==> src/rtl/div_unit_if.sv <==
// ID/EX <-> divider handshake bundle: request/operands toward the divider,
// stall/status/result back toward the pipeline.
interface div_unit_if #(
  parameter int WIDTH = 32
);
  logic             start;
  logic [1:0]       div_mode;
  logic [WIDTH-1:0] dividend;
  logic [WIDTH-1:0] divisor;
  logic             flush;
  logic             stall;
  logic             busy;
  logic             done;
  logic [WIDTH-1:0] result;

  // Pipeline side: issues divide requests and consumes stall/result.
  modport master (
    output start, div_mode, dividend, divisor, flush,
    input  stall, busy, done, result
  );

  // Divider side: responds to requests.
  modport slave (
    input  start, div_mode, dividend, divisor, flush,
    output stall, busy, done, result
  );
endinterface

==> src/rtl/div_unit.sv <==
// Iterative radix-2 restoring divider for RV32M DIV/DIVU/REM/REMU.
// Holds the ID/EX register (via stall) while a divide is in flight and
// releases it in the single DONE cycle so the instruction is not reissued.
module div_unit #(
  parameter int WIDTH = 32,
  parameter int CNT_W = 5
) (
  input  logic       clk,
  input  logic       reset,
  div_unit_if.slave  bus
);

  typedef enum logic [1:0] {
    IDLE = 2'b00,
    CALC = 2'b01,
    DONE = 2'b10
  } state_e;

  localparam logic [WIDTH-1:0] ZERO    = {WIDTH{1'b0}};
  localparam logic [WIDTH-1:0] ONES    = {WIDTH{1'b1}};
  localparam logic [WIDTH-1:0] MIN_NEG = {1'b1, {(WIDTH-1){1'b0}}};
  localparam logic [CNT_W-1:0] CNT_TOP = CNT_W'(WIDTH - 1);
  localparam logic [CNT_W-1:0] CNT_ONE = {{(CNT_W-1){1'b0}}, 1'b1};
  localparam logic [CNT_W-1:0] CNT_ZERO = {CNT_W{1'b0}};

  state_e           state_q, state_d;
  logic [1:0]       mode_q, mode_d;
  logic             dvd_neg_q, dvd_neg_d;
  logic             dvs_neg_q, dvs_neg_d;
  logic [WIDTH-1:0] dvs_q, dvs_d;
  logic [WIDTH-1:0] quo_q, quo_d;
  logic [WIDTH-1:0] rem_q, rem_d;
  logic [WIDTH-1:0] result_q, result_d;
  logic [CNT_W-1:0] cnt_q, cnt_d;
  logic             busy_q, busy_d;
  logic             done_q, done_d;

  logic             signed_in_s;
  logic             div_zero_s;
  logic             ovf_s;
  logic [WIDTH:0]   rem_sh_s;
  logic [WIDTH:0]   diff_s;
  logic [WIDTH-1:0] quo_step_s;
  logic [WIDTH-1:0] rem_step_s;
  logic [WIDTH-1:0] quo_fin_s;
  logic [WIDTH-1:0] rem_fin_s;

  // Two's-complement negation.
  function automatic logic [WIDTH-1:0] twos_neg(input logic [WIDTH-1:0] x);
    return ~x + {{(WIDTH-1){1'b0}}, 1'b1};
  endfunction

  // Magnitude of a signed operand.
  function automatic logic [WIDTH-1:0] abs_val(input logic [WIDTH-1:0] x);
    return x[WIDTH-1] ? twos_neg(x) : x;
  endfunction

  // Request classification and one restoring-division step.
  assign signed_in_s = ~bus.div_mode[0];
  assign div_zero_s  = (bus.divisor == ZERO);
  assign ovf_s       = signed_in_s & (bus.dividend == MIN_NEG) & (bus.divisor == ONES);
  assign rem_sh_s    = {rem_q, quo_q[WIDTH-1]};
  assign diff_s      = rem_sh_s - {1'b0, dvs_q};
  assign quo_step_s  = {quo_q[WIDTH-2:0], ~diff_s[WIDTH]};
  assign rem_step_s  = diff_s[WIDTH] ? rem_sh_s[WIDTH-1:0] : diff_s[WIDTH-1:0];
  assign quo_fin_s   = (~mode_q[0] & (dvd_neg_q ^ dvs_neg_q)) ? twos_neg(quo_step_s) : quo_step_s;
  assign rem_fin_s   = (~mode_q[0] & dvd_neg_q) ? twos_neg(rem_step_s) : rem_step_s;

  // Stall is combinational so the pipeline freezes in the request cycle itself.
  assign bus.stall  = bus.start & (state_q != DONE) & ~bus.flush;
  assign bus.busy   = busy_q;
  assign bus.done   = done_q;
  assign bus.result = result_q;

  // State and datapath registers with synchronous reset.
  always_ff @(posedge clk) begin
    if (reset) begin
      state_q   <= IDLE;
      mode_q    <= 2'b00;
      dvd_neg_q <= 1'b0;
      dvs_neg_q <= 1'b0;
      dvs_q     <= ZERO;
      quo_q     <= ZERO;
      rem_q     <= ZERO;
      result_q  <= ZERO;
      cnt_q     <= CNT_ZERO;
      busy_q    <= 1'b0;
      done_q    <= 1'b0;
    end else begin
      state_q   <= state_d;
      mode_q    <= mode_d;
      dvd_neg_q <= dvd_neg_d;
      dvs_neg_q <= dvs_neg_d;
      dvs_q     <= dvs_d;
      quo_q     <= quo_d;
      rem_q     <= rem_d;
      result_q  <= result_d;
      cnt_q     <= cnt_d;
      busy_q    <= busy_d;
      done_q    <= done_d;
    end
  end

  // Next-state logic; flush wins everywhere, DONE always returns to IDLE.
  always_comb begin
    state_d = state_q;
    if (bus.flush) begin
      state_d = IDLE;
    end else begin
      case (state_q)
        IDLE: begin
          if (bus.start) begin
            state_d = (div_zero_s | ovf_s) ? DONE : CALC;
          end else begin
            state_d = IDLE;
          end
        end
        CALC: begin
          if (cnt_q == CNT_ZERO) begin
            state_d = DONE;
          end else begin
            state_d = CALC;
          end
        end
        DONE:    state_d = IDLE;
        default: state_d = IDLE;
      endcase
    end
  end

  // Datapath next values and registered status outputs.
  always_comb begin
    mode_d    = mode_q;
    dvd_neg_d = dvd_neg_q;
    dvs_neg_d = dvs_neg_q;
    dvs_d     = dvs_q;
    quo_d     = quo_q;
    rem_d     = rem_q;
    result_d  = result_q;
    cnt_d     = cnt_q;
    busy_d    = (state_d == CALC);
    done_d    = (state_d == DONE);
    case (state_q)
      IDLE: begin
        if (bus.start & ~bus.flush) begin
          mode_d    = bus.div_mode;
          dvd_neg_d = signed_in_s & bus.dividend[WIDTH-1];
          dvs_neg_d = signed_in_s & bus.divisor[WIDTH-1];
          dvs_d     = signed_in_s ? abs_val(bus.divisor) : bus.divisor;
          quo_d     = signed_in_s ? abs_val(bus.dividend) : bus.dividend;
          rem_d     = ZERO;
          cnt_d     = CNT_TOP;
          if (div_zero_s) begin
            result_d = bus.div_mode[1] ? bus.dividend : ONES;
          end else if (ovf_s) begin
            result_d = bus.div_mode[1] ? ZERO : MIN_NEG;
          end else begin
            result_d = result_q;
          end
        end else begin
          cnt_d = cnt_q;
        end
      end
      CALC: begin
        if (~bus.flush) begin
          quo_d = quo_step_s;
          rem_d = rem_step_s;
          if (cnt_q == CNT_ZERO) begin
            cnt_d    = CNT_ZERO;
            result_d = mode_q[1] ? rem_fin_s : quo_fin_s;
          end else begin
            cnt_d = cnt_q - CNT_ONE;
          end
        end else begin
          cnt_d = cnt_q;
        end
      end
      DONE: begin
        cnt_d = cnt_q;
      end
      default: begin
        cnt_d = CNT_ZERO;
      end
    endcase
  end

endmodule

==> src/flat_wrapper.sv <==
// flat-port wrapper written by rule: the top's interface ports become plain ports
module div_unit_flat 
#(
  parameter int WIDTH = 32,
  parameter int CNT_W = 5
)
  (clk, reset, bus_start, bus_div_mode, bus_dividend, bus_divisor, bus_flush, bus_stall, bus_busy, bus_done, bus_result);
  div_unit_if #(.WIDTH(WIDTH)) bus_i ();
  input  logic clk;
  input  logic reset;
  input wire logic [$bits(bus_i.start)-1:0] bus_start;
  input wire logic [$bits(bus_i.div_mode)-1:0] bus_div_mode;
  input wire logic [$bits(bus_i.dividend)-1:0] bus_dividend;
  input wire logic [$bits(bus_i.divisor)-1:0] bus_divisor;
  input wire logic [$bits(bus_i.flush)-1:0] bus_flush;
  output wire logic [$bits(bus_i.stall)-1:0] bus_stall;
  output wire logic [$bits(bus_i.busy)-1:0] bus_busy;
  output wire logic [$bits(bus_i.done)-1:0] bus_done;
  output wire logic [$bits(bus_i.result)-1:0] bus_result;
  assign bus_i.start = bus_start;
  assign bus_i.div_mode = bus_div_mode;
  assign bus_i.dividend = bus_dividend;
  assign bus_i.divisor = bus_divisor;
  assign bus_i.flush = bus_flush;
  assign bus_stall = bus_i.stall;
  assign bus_busy = bus_i.busy;
  assign bus_done = bus_i.done;
  assign bus_result = bus_i.result;
  div_unit #(.WIDTH(WIDTH), .CNT_W(CNT_W)) u_core (.clk(clk), .reset(reset), .bus(bus_i));
endmodule
==> config.mk <==
export PLATFORM = asap7
export DESIGN_NAME = div_unit_flat
export DESIGN_NICKNAME = d
export VERILOG_FILES = /design/src/rtl/div_unit_if.sv /design/src/rtl/div_unit.sv /design/src/flat_wrapper.sv
export SDC_FILE = /design/constraint.sdc
export NUM_CORES = 1
export LEC_CHECK = 0
export ABC_CLOCK_PERIOD_IN_PS = 1560
export BUFFER_PORTS_ARGS = -buffer_cell BUFx3_ASAP7_75t_R
export CAP_MARGIN = 20
export CORE_ASPECT_RATIO = 1.5
export CORE_MARGIN = 0.5
export CORE_UTILIZATION = 40
export CORNER = WC
export DETAILED_ROUTE_END_ITERATION = 10
export PLACE_DENSITY = 0.7
export SKIP_LAST_GASP = 1
export SYNTH_ARGS = -nofsm -noshare
export SYNTH_HDL_FRONTEND = slang
export SYNTH_SLANG_ARGS = --single-unit
==> constraint.sdc <==
# times in ps, capacitances in fF
create_clock -name clk -period 1560 [get_ports clk]
set_clock_uncertainty 10 [all_clocks]
set_input_delay 312 -clock clk [delete_from_list [all_inputs] [get_ports clk]]
set_output_delay 312 -clock clk [all_outputs]
set_load 2 [all_outputs]
==> results of run 1 <==
## logic make-up after synthesis
group | Yosys count | share of synthesized area
xor+xnor | 173 | 0.136
compound gates | 541 | 0.309
fa+ha+maj | 12 | 0.00809
flops | 139 | 0.199
buf+inv | 266 | 0.0815
simple gates | 587 | 0.266
## worst max-delay path: cells and delay by family
kind,cells,cell delay [ps]
AOI/OAI and AO/OA,3,162
buffers and inverters,2,82
and+or+nand+nor,10,757
## per-stage QoR
stage                     hold slack [ps]  setup slack (ps)  power (uW)
after floorplan                      85.6               338         179
after global placement               89.4               234         191
after detailed placement             89.0               227         192
after CTS                            91.2               334         311
after global routing                 94.0               305         318
final                                93.3               317         311
## cells in the final DEF (no fill, tap or decap), types with 4 or more instances in the layout
master | synthesis | final
NOR2x1 | 65 | 65
OA211x2 | 118 | 118
DFFHQNx1 | 139 | 138
BUFx24 | 0 | 4
AND3x1 | 74 | 74
OA21x2 | 128 | 128
AND5x1 | 12 | 12
AO211x2 | 5 | 5
OR2x2 | 40 | 40
OAI22x1 | 7 | 7
OR5x1 | 11 | 11
AO31x2 | 8 | 8
AO21x1 | 109 | 109
MAJx2 | 11 | 11
AND4x1 | 34 | 34
AO22x1 | 11 | 11
OA31x2 | 13 | 13
AOI211x1 | 8 | 8
OR3x1 | 74 | 74
AO32x1 | 34 | 34
BUFx2 | 163 | 16
AOI22x1 | 7 | 7
BUFx16f | 0 | 16
AND2x2 | 116 | 116
INVx1 | 98 | 95
AOI21x1 | 30 | 30
INVx3 | 0 | 5
OR4x1 | 37 | 37
BUFx3 | 5 | 107
OAI21x1 | 34 | 34
NOR3x1 | 13 | 13
XNOR2x2 | 129 | 129
AO221x1 | 21 | 21
XOR2x2 | 44 | 44
NAND2x1 | 108 | 108
## registers in the layout, summed over array words and instances (netlist names)
register / count
u_core.bus.result: 32
u_core.dvs_q: 32
u_core.quo_q: 32
u_core.rem_q: 32
u_core.cnt_q: 5
u_core.mode_q: 2
u_core.state_q: 2
u_core.dvd_neg_q: 1
u_core.dvs_neg_q: 1
## how the worst max path moves through the flow
stage	slack, ps	end	from	cells past startpoint
floorplan	338	u_core.bus.result[15]	bus_dividend[4]	15
global placement	234	u_core.bus.result[31]	bus_divisor[3]	15
global route	305	u_core.bus.result[31]	bus_divisor[3]	15
CTS	334	u_core.bus.result[31]	bus_divisor[3]	15
finish	317	u_core.bus.result[31]	bus_divisor[3]	15
detailed placement	227	u_core.bus.result[31]	bus_divisor[3]	15
## power by group through the flow
stage / Combinational (uW) / Clock (uW) / Sequential (uW)
finish: 94.2 / 120 / 96.5
detailed placement: 93.1 / 0 / 98.9
global placement: 92.5 / 0 / 98.9
floorplan: 83.3 / 0 / 95.3
CTS: 93.4 / 121 / 96.6
global route: 97.5 / 124 / 96.8
## routing by layer
layer	part of all wire	vias to the layer above	wire length (um)
M1	-	6077	-
M2	0.32	8960	1730
M3	0.55	1039	2990
M4	0.084	145	455
M5	0.045	0	245
M6	0	0	0
M7	0	-	0
## layout make-up
class / count / area, um^2 / share of cell area
clock buffer: 23 / 7.25 / 0.0335
clock inverter: 6 / 0.525 / 0.00243
inverter: 98 / 4.34 / 0.0201
multi-input combinational: 1313 / 147 / 0.679
sequential: 139 / 40.5 / 0.188
tap: 204 / 5.95 / 0.0275
timing repair buffer: 125 / 10.8 / 0.0501
==> impl_metrics.json, run 1 <==
{
  "yosysMostFrequentCell": "BUFx2",
  "syn2layout_area_growth_pct": 6.04,
  "start_util": 0.403,
  "syn_inst": 1718,
  "ir_worst_vdd_mv": 0.837,
  "drtIter0Drc": 418,
  "rr_startpoint": "u_core.dvs_q[0]",
  "hold_path_depth": 2,
  "ys_seq_area_frac": 0.199,
  "cp_data_required_time_ps": 1645,
  "worst_pin_slew_ps": 264,
  "synth_top_area_frac": 0.199,
  "p_leak_uw": 3.01,
  "cts_root_buf": "BUFx8",
  "async_flop_share": 0,
  "outcome": "finished clean",
  "fillers": 2479,
  "syn-num-nets": 1789,
  "max_stage_delay_ps": 101,
  "numPlacedInstances": 1879,
  "pwr_density_cell_mw_per_mm2": 1440,
  "dp_hpwl_mm": 4.13,
  "cts_resized": 0,
  "p_seq_frac": 0.310,
  "tns_ps": 0,
  "path_class": "primary input to register",
  "worstPathMaxFanout": 44,
  "grt_max_degree": 63,
  "timing.fmax_mhz": 804,
  "die_height_um": 28.6,
  "postPlaceCellArea_um2": 208,
  "path_clk_slew_ps": 19,
  "rsz0062_at_grt": "no",
  "num_vias": 16221,
  "fp-row-count": 102,
  "ys_warn_count": 1,
  "place_congestion": 0.617,
  "ios": 105,
  "finish.utilization": 0.427,
  "path_cells": "BUFx3 -> OR5x1 -> OR4x1 -> OR3x1 -> OR3x1 -> OR4x1 -> OR4x1 -> OR5x1 -> NOR2x1 -> AOI211x1 -> OR3x1 -> BUFx6f -> OR3x1 -> OA211x2 -> OA31x2",
  "cp.arrival_ps": 1329,
  "rr_worst_depth": 17,
  "grtUsagem3": 0.268,
  "finalHoldViolCount": 0,
  "cts_setup_buffers": 0,
  "first_pass_iters": 4,
  "ant_nets": 0,
  "avgSynthCellArea_um2": 0.119,
  "reg2reg_setup_slack_ps": 369,
  "grt_usage": 0.115,
  "worstHoldEndpoint": "u_core.bus.result[21]",
  "rr_endpoint": "u_core.bus.result[19]",
  "finalNonFillerCells": 1908,
  "htree_levels": 4,
  "core-area_um2": 506,
  "ys.flop_type": "DFFHQNx1",
  "viasPerCell": 8.50,
  "dieArea_um2": 556,
  "switching_share": 0.292,
  "max-cap-violations": 0,
  "synth.area.top_cells": "DFFHQNx1 (20%), XNOR2x2 (10%), OA211x2 (6.8%)",
  "p_int_uw": 217,
  "layout-drive-gt1-share": 0.455,
  "drv_slew": 0,
  "setup_violations": 0,
  "cts_hold_buf": 0,
  "die_x_um": 19.4,
  "overflow": 0,
  "relSlewSlack": 0.176,
  "period_share": 0.797,
  "grt_first_pass_wirelength_mm": 8.03,
  "hold_path.class": "register to register",
  "grt_pass1_vias": 14603,
  "gr-max-usage-layer": "M3",
  "finalNetCount": 1765,
  "cpMostUsedCell": "OR3x1",
  "yosysUniqueCellTypes": 38,
  "finalInstanceArea_um2": 216,
  "cp_slowest_cell": "OR5x1",
  "synth_area_um2": 204,
  "numCtsBuffers": 17,
  "hold_start": "u_core.bus.result[21]",
  "yosys_register_bits": 139,
  "yosys.area.top_type": "DFFHQNx1",
  "comb_power_share": 0.303,
  "wire_per_inst_um": 2.84,
  "p_clk_frac": 0.387,
  "cts_tree": "done",
  "clk_latency_ps": 117,
  "min_period_ps": 1243,
  "startpoint_type": "primary input",
  "drc_errors": 0,
  "diodes": 0,
  "clockBufferDepth": 2,
  "m4_usage": 0.0165,
  "portBuffers": 104,
  "wl_mm": 5.42,
  "grt.m2_usage": 0.228,
  "cts.sinks": 139,
  "netSwitchingPower_uw": 91.0,
  "cp-end-kind": "register",
  "synth_common_cells": "BUFx2 (163), DFFHQNx1 (139), XNOR2x2 (129)"
}
Note: power is estimated with default switching activity, not from simulation.
==> run 2, diff against run 1 <==
--- a/config.mk
+++ b/config.mk
@@ -5,7 +5,8 @@
 export SDC_FILE = /design/constraint.sdc
 export NUM_CORES = 1
 export LEC_CHECK = 0
-export ABC_CLOCK_PERIOD_IN_PS = 1560
+export ABC_AREA = 1
+export ABC_CLOCK_PERIOD_IN_PS = 1000
 export BUFFER_PORTS_ARGS = -buffer_cell BUFx3_ASAP7_75t_R
 export CAP_MARGIN = 20
 export CORE_ASPECT_RATIO = 1.5
@@ -13,7 +14,7 @@
 export CORE_UTILIZATION = 40
 export CORNER = WC
 export DETAILED_ROUTE_END_ITERATION = 10
-export PLACE_DENSITY = 0.7
+export PLACE_DENSITY = 0.72
 export SKIP_LAST_GASP = 1
 export SYNTH_ARGS = -nofsm -noshare
 export SYNTH_HDL_FRONTEND = slang
==> constraint.sdc (replaced) <==
# times in ps, capacitances in fF
create_clock -name clk -period 1000 [get_ports clk]
set_clock_uncertainty 10 [all_clocks]
set_input_delay 200 -clock clk [delete_from_list [all_inputs] [get_ports clk]]
set_output_delay 200 -clock clk [all_outputs]
set_load 2 [all_outputs]
==> run 2 against run 1 <==
Critical path depth increased by 6. Die area is 7.3% higher. Flip-flop and latch count unchanged. Core utilization increased by 0.80 points. Clock-buffer cell count down 1. Synthesized area is 7.6% higher.
==> impl_metrics.json, run 2 <==
{
  "syn_inst": 1986,
  "power_uw": 510,
  "postPlaceCellArea_um2": 229,
  "cts_setup_buffers": 0,
  "ys.flop_type": "DFFHQNx1",
  "drc_errors": 0,
  "die_x_um": 20.1,
  "cp_slowest_cell": "FAx1",
  "die_height_um": 29.7,
  "grt_usage": 0.115,
  "overflow": 0,
  "grt_first_pass_wirelength_mm": 8.62,
  "worst_pin_slew_ps": 281,
  "period_share": 0.922,
  "core-area_um2": 546,
  "path_clk_slew_ps": 20,
  "dieArea_um2": 597,
  "cts_resized": 0,
  "synth_adder_area_share": 0.00273,
  "diodes": 0,
  "outcome": "finished clean",
  "reg2reg_setup_slack_ps": 78,
  "ios": 105,
  "synth_comb_area_leader": "compound AO/OA/AOI/OAI gates",
  "max_stage_delay_ps": 88,
  "cts_tree": "done",
  "synth_area_um2": 219,
  "min_period_ps": 922,
  "dp_hpwl_mm": 4.62,
  "ys_seq_area_frac": 0.185,
  "final_common_cell": "INVx1",
  "layout_common_cells": "INVx1 (236), AO21x1 (216), AOI21x1 (208), NOR2x1 (196), NAND2x1 (185)",
  "cp_data_required_time_ps": 1074,
  "clockBufferDepth": 2,
  "cp-end-kind": "register",
  "async_flop_share": 0,
  "finalHoldViolCount": 0,
  "layout-drive-gt1-share": 0.262,
  "numCtsBuffers": 17,
  "fp-row-count": 106,
  "pwr_density_cell_mw_per_mm2": 2150,
  "place_congestion": 0.618,
  "yosys_register_bits": 139,
  "ys_warn_count": 1,
  "clk_latency_ps": 119,
  "yosysUniqueCellTypes": 40,
  "synth.area.top_cells": "DFFHQNx1 (18%), AOI21x1 (11%), XOR2x2 (9.4%)",
  "cts_hold_buf": 0,
  "viasPerCell": 7.60,
  "finalNetCount": 2106,
  "relSlewSlack": 0.122,
  "start_util": 0.402,
  "portBuffers": 104,
  "ant_nets": 0,
  "worstPathMaxFanout": 21,
  "htree_levels": 4,
  "synthSimpleGateAreaFrac": 0.281,
  "tns_ps": 0,
  "cp.arrival_ps": 996,
  "syn-num-nets": 2057,
  "drtIter0Drc": 316,
  "p_leak_uw": 3.21,
  "grt_pass1_vias": 16101,
  "synth_xor_area_frac": 0.112,
  "wl_mm": 5.67,
  "yosys.area.top_type": "DFFHQNx1",
  "startpoint_type": "register",
  "syn2layout_area_growth_pct": 8.32,
  "hold_ws_ps": 78.0,
  "max-cap-violations": 0,
  "num_vias": 17175,
  "rsz0062_at_grt": "no",
  "cts_root_buf": "BUFx8",
  "timing.fmax_mhz": 1080,
  "drv_slew": 0,
  "synth_compound_area_frac": 0.333,
  "yosysMostFrequentCell": "INVx1",
  "grt_max_degree": 70,
  "hold_path.class": "register to register",
  "synth_top_area_frac": 0.185,
  "synth_common_cells": "INVx1 (241), AO21x1 (216), AOI21x1 (208)",
  "finalInstanceArea_um2": 237,
  "first_pass_iters": 4,
  "path_class": "register to register",
  "ir_worst_vdd_mv": 1.34,
  "wire_per_inst_um": 2.51,
  "setup_violations": 0,
  "cts.sinks": 139,
  "avgSynthCellArea_um2": 0.110,
  "path_cells": "INVx1 -> NOR2x1 -> FAx1 -> OAI21x1 -> AOI21x1 -> NAND2x1 -> AOI21x1 -> OAI21x1 -> NAND3x1 -> BUFx3 -> AOI21x1 -> NOR2x1 -> NAND2x1 -> NOR2x1 -> NAND3x1 -> OAI21x1 -> NAND2x1 -> AND2x2 -> NOR2x1 -> OAI21x1 -> AOI21x1"
}
==> run 2: power breakdown <==
part,leakage (uW),internal [uW],switching (uW),total [uW]
combinational,2.68,77.2,94.3,174
sequential,0.365,139,10.0,149
clock,0.165,118,67.8,186
total,3.21,334,172,510
==> run 2: cell families (layout without fill, tap and decap cells) <==
logic type / count (synthesis) / count (layout)
compound gates: 682 / 682
simple gates: 662 / 662
buf+inv: 346 / 408
xor+xnor: 153 / 153
flops: 139 / 139
fa+ha+maj: 4 / 4
==> run 2: per-stage QoR <==
step           std cells  setup slack [ps]  utilization
2_1_floorplan       1986               128            -
3_3_place_gp        2228              38.4        0.420
3_5_place_dp        2228              28.4        0.420
4_1_cts             2260              79.7        0.435
5_1_grt             2260              38.5        0.435
6_report            2260              77.9        0.435
==> run 2: worst paths after layout <==
kind         cells after the start                    end            startpoint
min reg2reg                      1   u_core.bus.result[8]  u_core.bus.result[8]
min                              1   u_core.bus.result[8]  u_core.bus.result[8]
max                             21  u_core.bus.result[22]      u_core.quo_q[31]
max reg2reg                     21  u_core.bus.result[22]      u_core.quo_q[31]
==> run 2: metal layers <==
metal  routed length (um)  global-route usage  vias up
M3                   3300               0.280      943
M2                   1760               0.216     9411
M4                    352              0.0150      153
M6                      0                   0        0
M1                      -                   -     6668
M7                      0                   0        -
M5                    261              0.0367        0
==> run 2: worst max-delay path: cells and delay by family, from the launching register on <==
| kind | cells | cell delay (ps) |
|---|---|---|
| compound gates | 8 | 251 |
| fa+ha+maj | 1 | 88 |
| buf+inv | 2 | 116 |
| flops | 1 | 79 |
| simple gates | 10 | 334 |
==> run 2: cell type report <==
type | count | area, um^2
clock buffers | 22 | 6.71
clock inverters | 10 | 1.90
fillers | 2710 | 308
inverters | 244 | 10.8
multi-input cells | 1501 | 160
flip-flops and latches | 139 | 40.5
well taps | 212 | 6.18
repair buffers | 132 | 11.5
==> run 3, diff against run 2 <==
--- a/config.mk
+++ b/config.mk
@@ -9,7 +9,7 @@
 export ABC_CLOCK_PERIOD_IN_PS = 1000
 export BUFFER_PORTS_ARGS = -buffer_cell BUFx3_ASAP7_75t_R
 export CAP_MARGIN = 20
-export CORE_ASPECT_RATIO = 1.5
+export CORE_ASPECT_RATIO = 2
 export CORE_MARGIN = 0.5
 export CORE_UTILIZATION = 40
 export CORNER = WC
==> run 3 against run 2 <==
Critical path type unchanged. Sequential power barely moved. Global-route usage fell by 0.68 points. Largest cell class unchanged. Clock-buffer cell count did not move. Setup slack got worse by 18 ps. Critical endpoint unchanged. Critical path depth fell by 2. Die area rose by 0.31%. Sequential share of layout area fell by 0.067 points.
==> impl_metrics.json, run 3 (synthesis results as in run 2) <==
{
  "core-area_um2": 543,
  "cp-end-kind": "register",
  "cts.sinks": 139,
  "worstHoldEndpoint": "u_core.bus.result[1]",
  "setup_violations": 0,
  "seqCellArea_um2": 40.5,
  "grt_usage": 0.108,
  "grt_pass1_vias": 15357,
  "finalNetCount": 2110,
  "max_stage_delay_ps": 105,
  "die_x_um": 17.6,
  "final_common_cell": "INVx1",
  "grt_first_pass_wirelength_mm": 8.18,
  "pwr_density_cell_mw_per_mm2": 2150,
  "cp.arrival_ps": 1014,
  "viasPerCell": 7.50,
  "max-cap-violations": 0,
  "finish.utilization": 0.439,
  "min_period_ps": 940,
  "clk_latency_ps": 120,
  "cts_tree": "done",
  "overflow": 0,
  "multi_input_area_um2": 160,
  "numPlacedInstances": 2264,
  "path_class": "register to register",
  "cp_data_required_time_ps": 1074,
  "place_congestion": 0.612,
  "rr_endpoint": "u_core.bus.result[22]",
  "cts_setup_buffers": 0,
  "p_leak_uw": 3.22,
  "fillers": 2724,
  "layout_common_cells": "INVx1 (236), AO21x1 (216), AOI21x1 (208), NOR2x1 (196), NAND2x1 (185)",
  "rsz0062_at_grt": "no",
  "hold_path.class": "register to register",
  "hold_path_depth": 1,
  "wire_per_inst_um": 2.34,
  "startpoint_type": "register",
  "portBuffers": 104,
  "dp_hpwl_mm": 4.18,
  "drc_errors": 0,
  "relSlewSlack": 0.156,
  "cpMostUsedCell": "NOR2x1",
  "dieArea_um2": 599,
  "path_clk_slew_ps": 20,
  "numCtsBuffers": 17,
  "timing.fmax_mhz": 1060,
  "wl_m2_mm": 2.06,
  "cts_root_buf": "BUFx8",
  "postPlaceCellArea_um2": 230,
  "wl_mm": 5.37,
  "ir_worst_vdd_mv": 1.59,
  "layout-drive-gt1-share": 0.264,
  "finalInstanceArea_um2": 238,
  "syn2layout_area_growth_pct": 8.75,
  "first_pass_iters": 4,
  "worstPathMaxFanout": 16,
  "finalNonFillerCells": 2296,
  "path_cells": "XOR2x2 -> NOR2x2 -> NAND2x2 -> NOR2x1 -> AOI21x1 -> INVx2 -> OAI21x1 -> BUFx5 -> AOI21x1 -> NOR2x1 -> NAND2x1 -> NOR2x1 -> NAND3x1 -> OAI21x1 -> NAND2x1 -> AND2x2 -> NOR2x1 -> OAI21x1 -> AOI21x1",
  "cts_resized": 0,
  "cts_hold_buf": 0,
  "diodes": 0,
  "worst_pin_slew_ps": 270,
  "cp-startpoint": "u_core.dvs_q[24]",
  "period_share": 0.940,
  "reg2reg_setup_slack_ps": 60,
  "fp-row-count": 122,
  "outcome": "finished clean",
  "finalHoldViolCount": 0,
  "ios": 105,
  "htree_levels": 4,
  "clockBufferDepth": 2,
  "num_vias": 17220,
  "drv_slew": 0,
  "tns_ps": 0,
  "power_uw": 512,
  "ant_nets": 0,
  "drtIter0Drc": 248,
  "cp_slowest_cell": "DFFHQNx1",
  "die_height_um": 34.1,
  "rr_startpoint": "u_core.dvs_q[24]",
  "hold_start": "u_core.bus.result[1]",
  "start_util": 0.404,
  "grt_max_degree": 70,
  "rr_worst_depth": 19,
  "routed-wl-m3_mm": 2.70,
  "dr_wl_m4_um": 533
}
run 3: layer usage:
| layer | GRT usage | part of all wire | vias to the layer above |
|---|---|---|---|
| M7 | 0 | 0 | - |
| M4 | 0.0182 | 0.099 | 70 |
| M5 | 0.0182 | 0.014 | 0 |
| M2 | 0.265 | 0.38 | 9405 |
| M3 | 0.222 | 0.50 | 1069 |
| M1 | - | - | 6676 |
| M6 | 0 | 0 | 0 |
run 3: per-stage QoR:
step           hold WS [ps]  setup WS (ps)
6_report               76.2           60.4
5_1_grt                76.0           31.3
4_1_cts                74.0           76.2
3_5_place_dp           72.2           41.3
3_3_place_gp           72.1           47.1
2_1_floorplan          65.1            128
run 3: layout make-up:
type                       count  share of cell area
clock buffer                  22              0.0287
tap                          244              0.0298
clock inverter                10             0.00630
sequential                   139               0.170
timing repair buffer         136              0.0493
inverter                     244              0.0453
multi-input combinational   1501               0.670
run 3: critical path: cells and delay by family, from the launching register on:
kind	cells	cell delay [ps]
flip-flops	1	105
XOR/XNOR	1	80
buffers and inverters	2	113
AND/OR/NAND/NOR	10	342
AO/OA/AOI/OAI	6	245
run 3: power breakdown:
part           internal [uW]  switching [uW]
sequential               139            9.20
clock                    121            68.8
combinational           77.1            93.5
total                    337             171
run 3: worst max path at each step:
| stage | depth (start not counted) | slack (ps) | endpoint |
|---|---|---|---|
| floorplan | 17 | 128 | u_core.bus.result[3] |
| global placement | 17 | 47 | u_core.bus.result[29] |
| detailed placement | 17 | 41 | u_core.bus.result[25] |
| CTS | 19 | 76 | u_core.bus.result[22] |
| global route | 20 | 31 | u_core.bus.result[22] |
| finish | 19 | 60 | u_core.bus.result[22] |
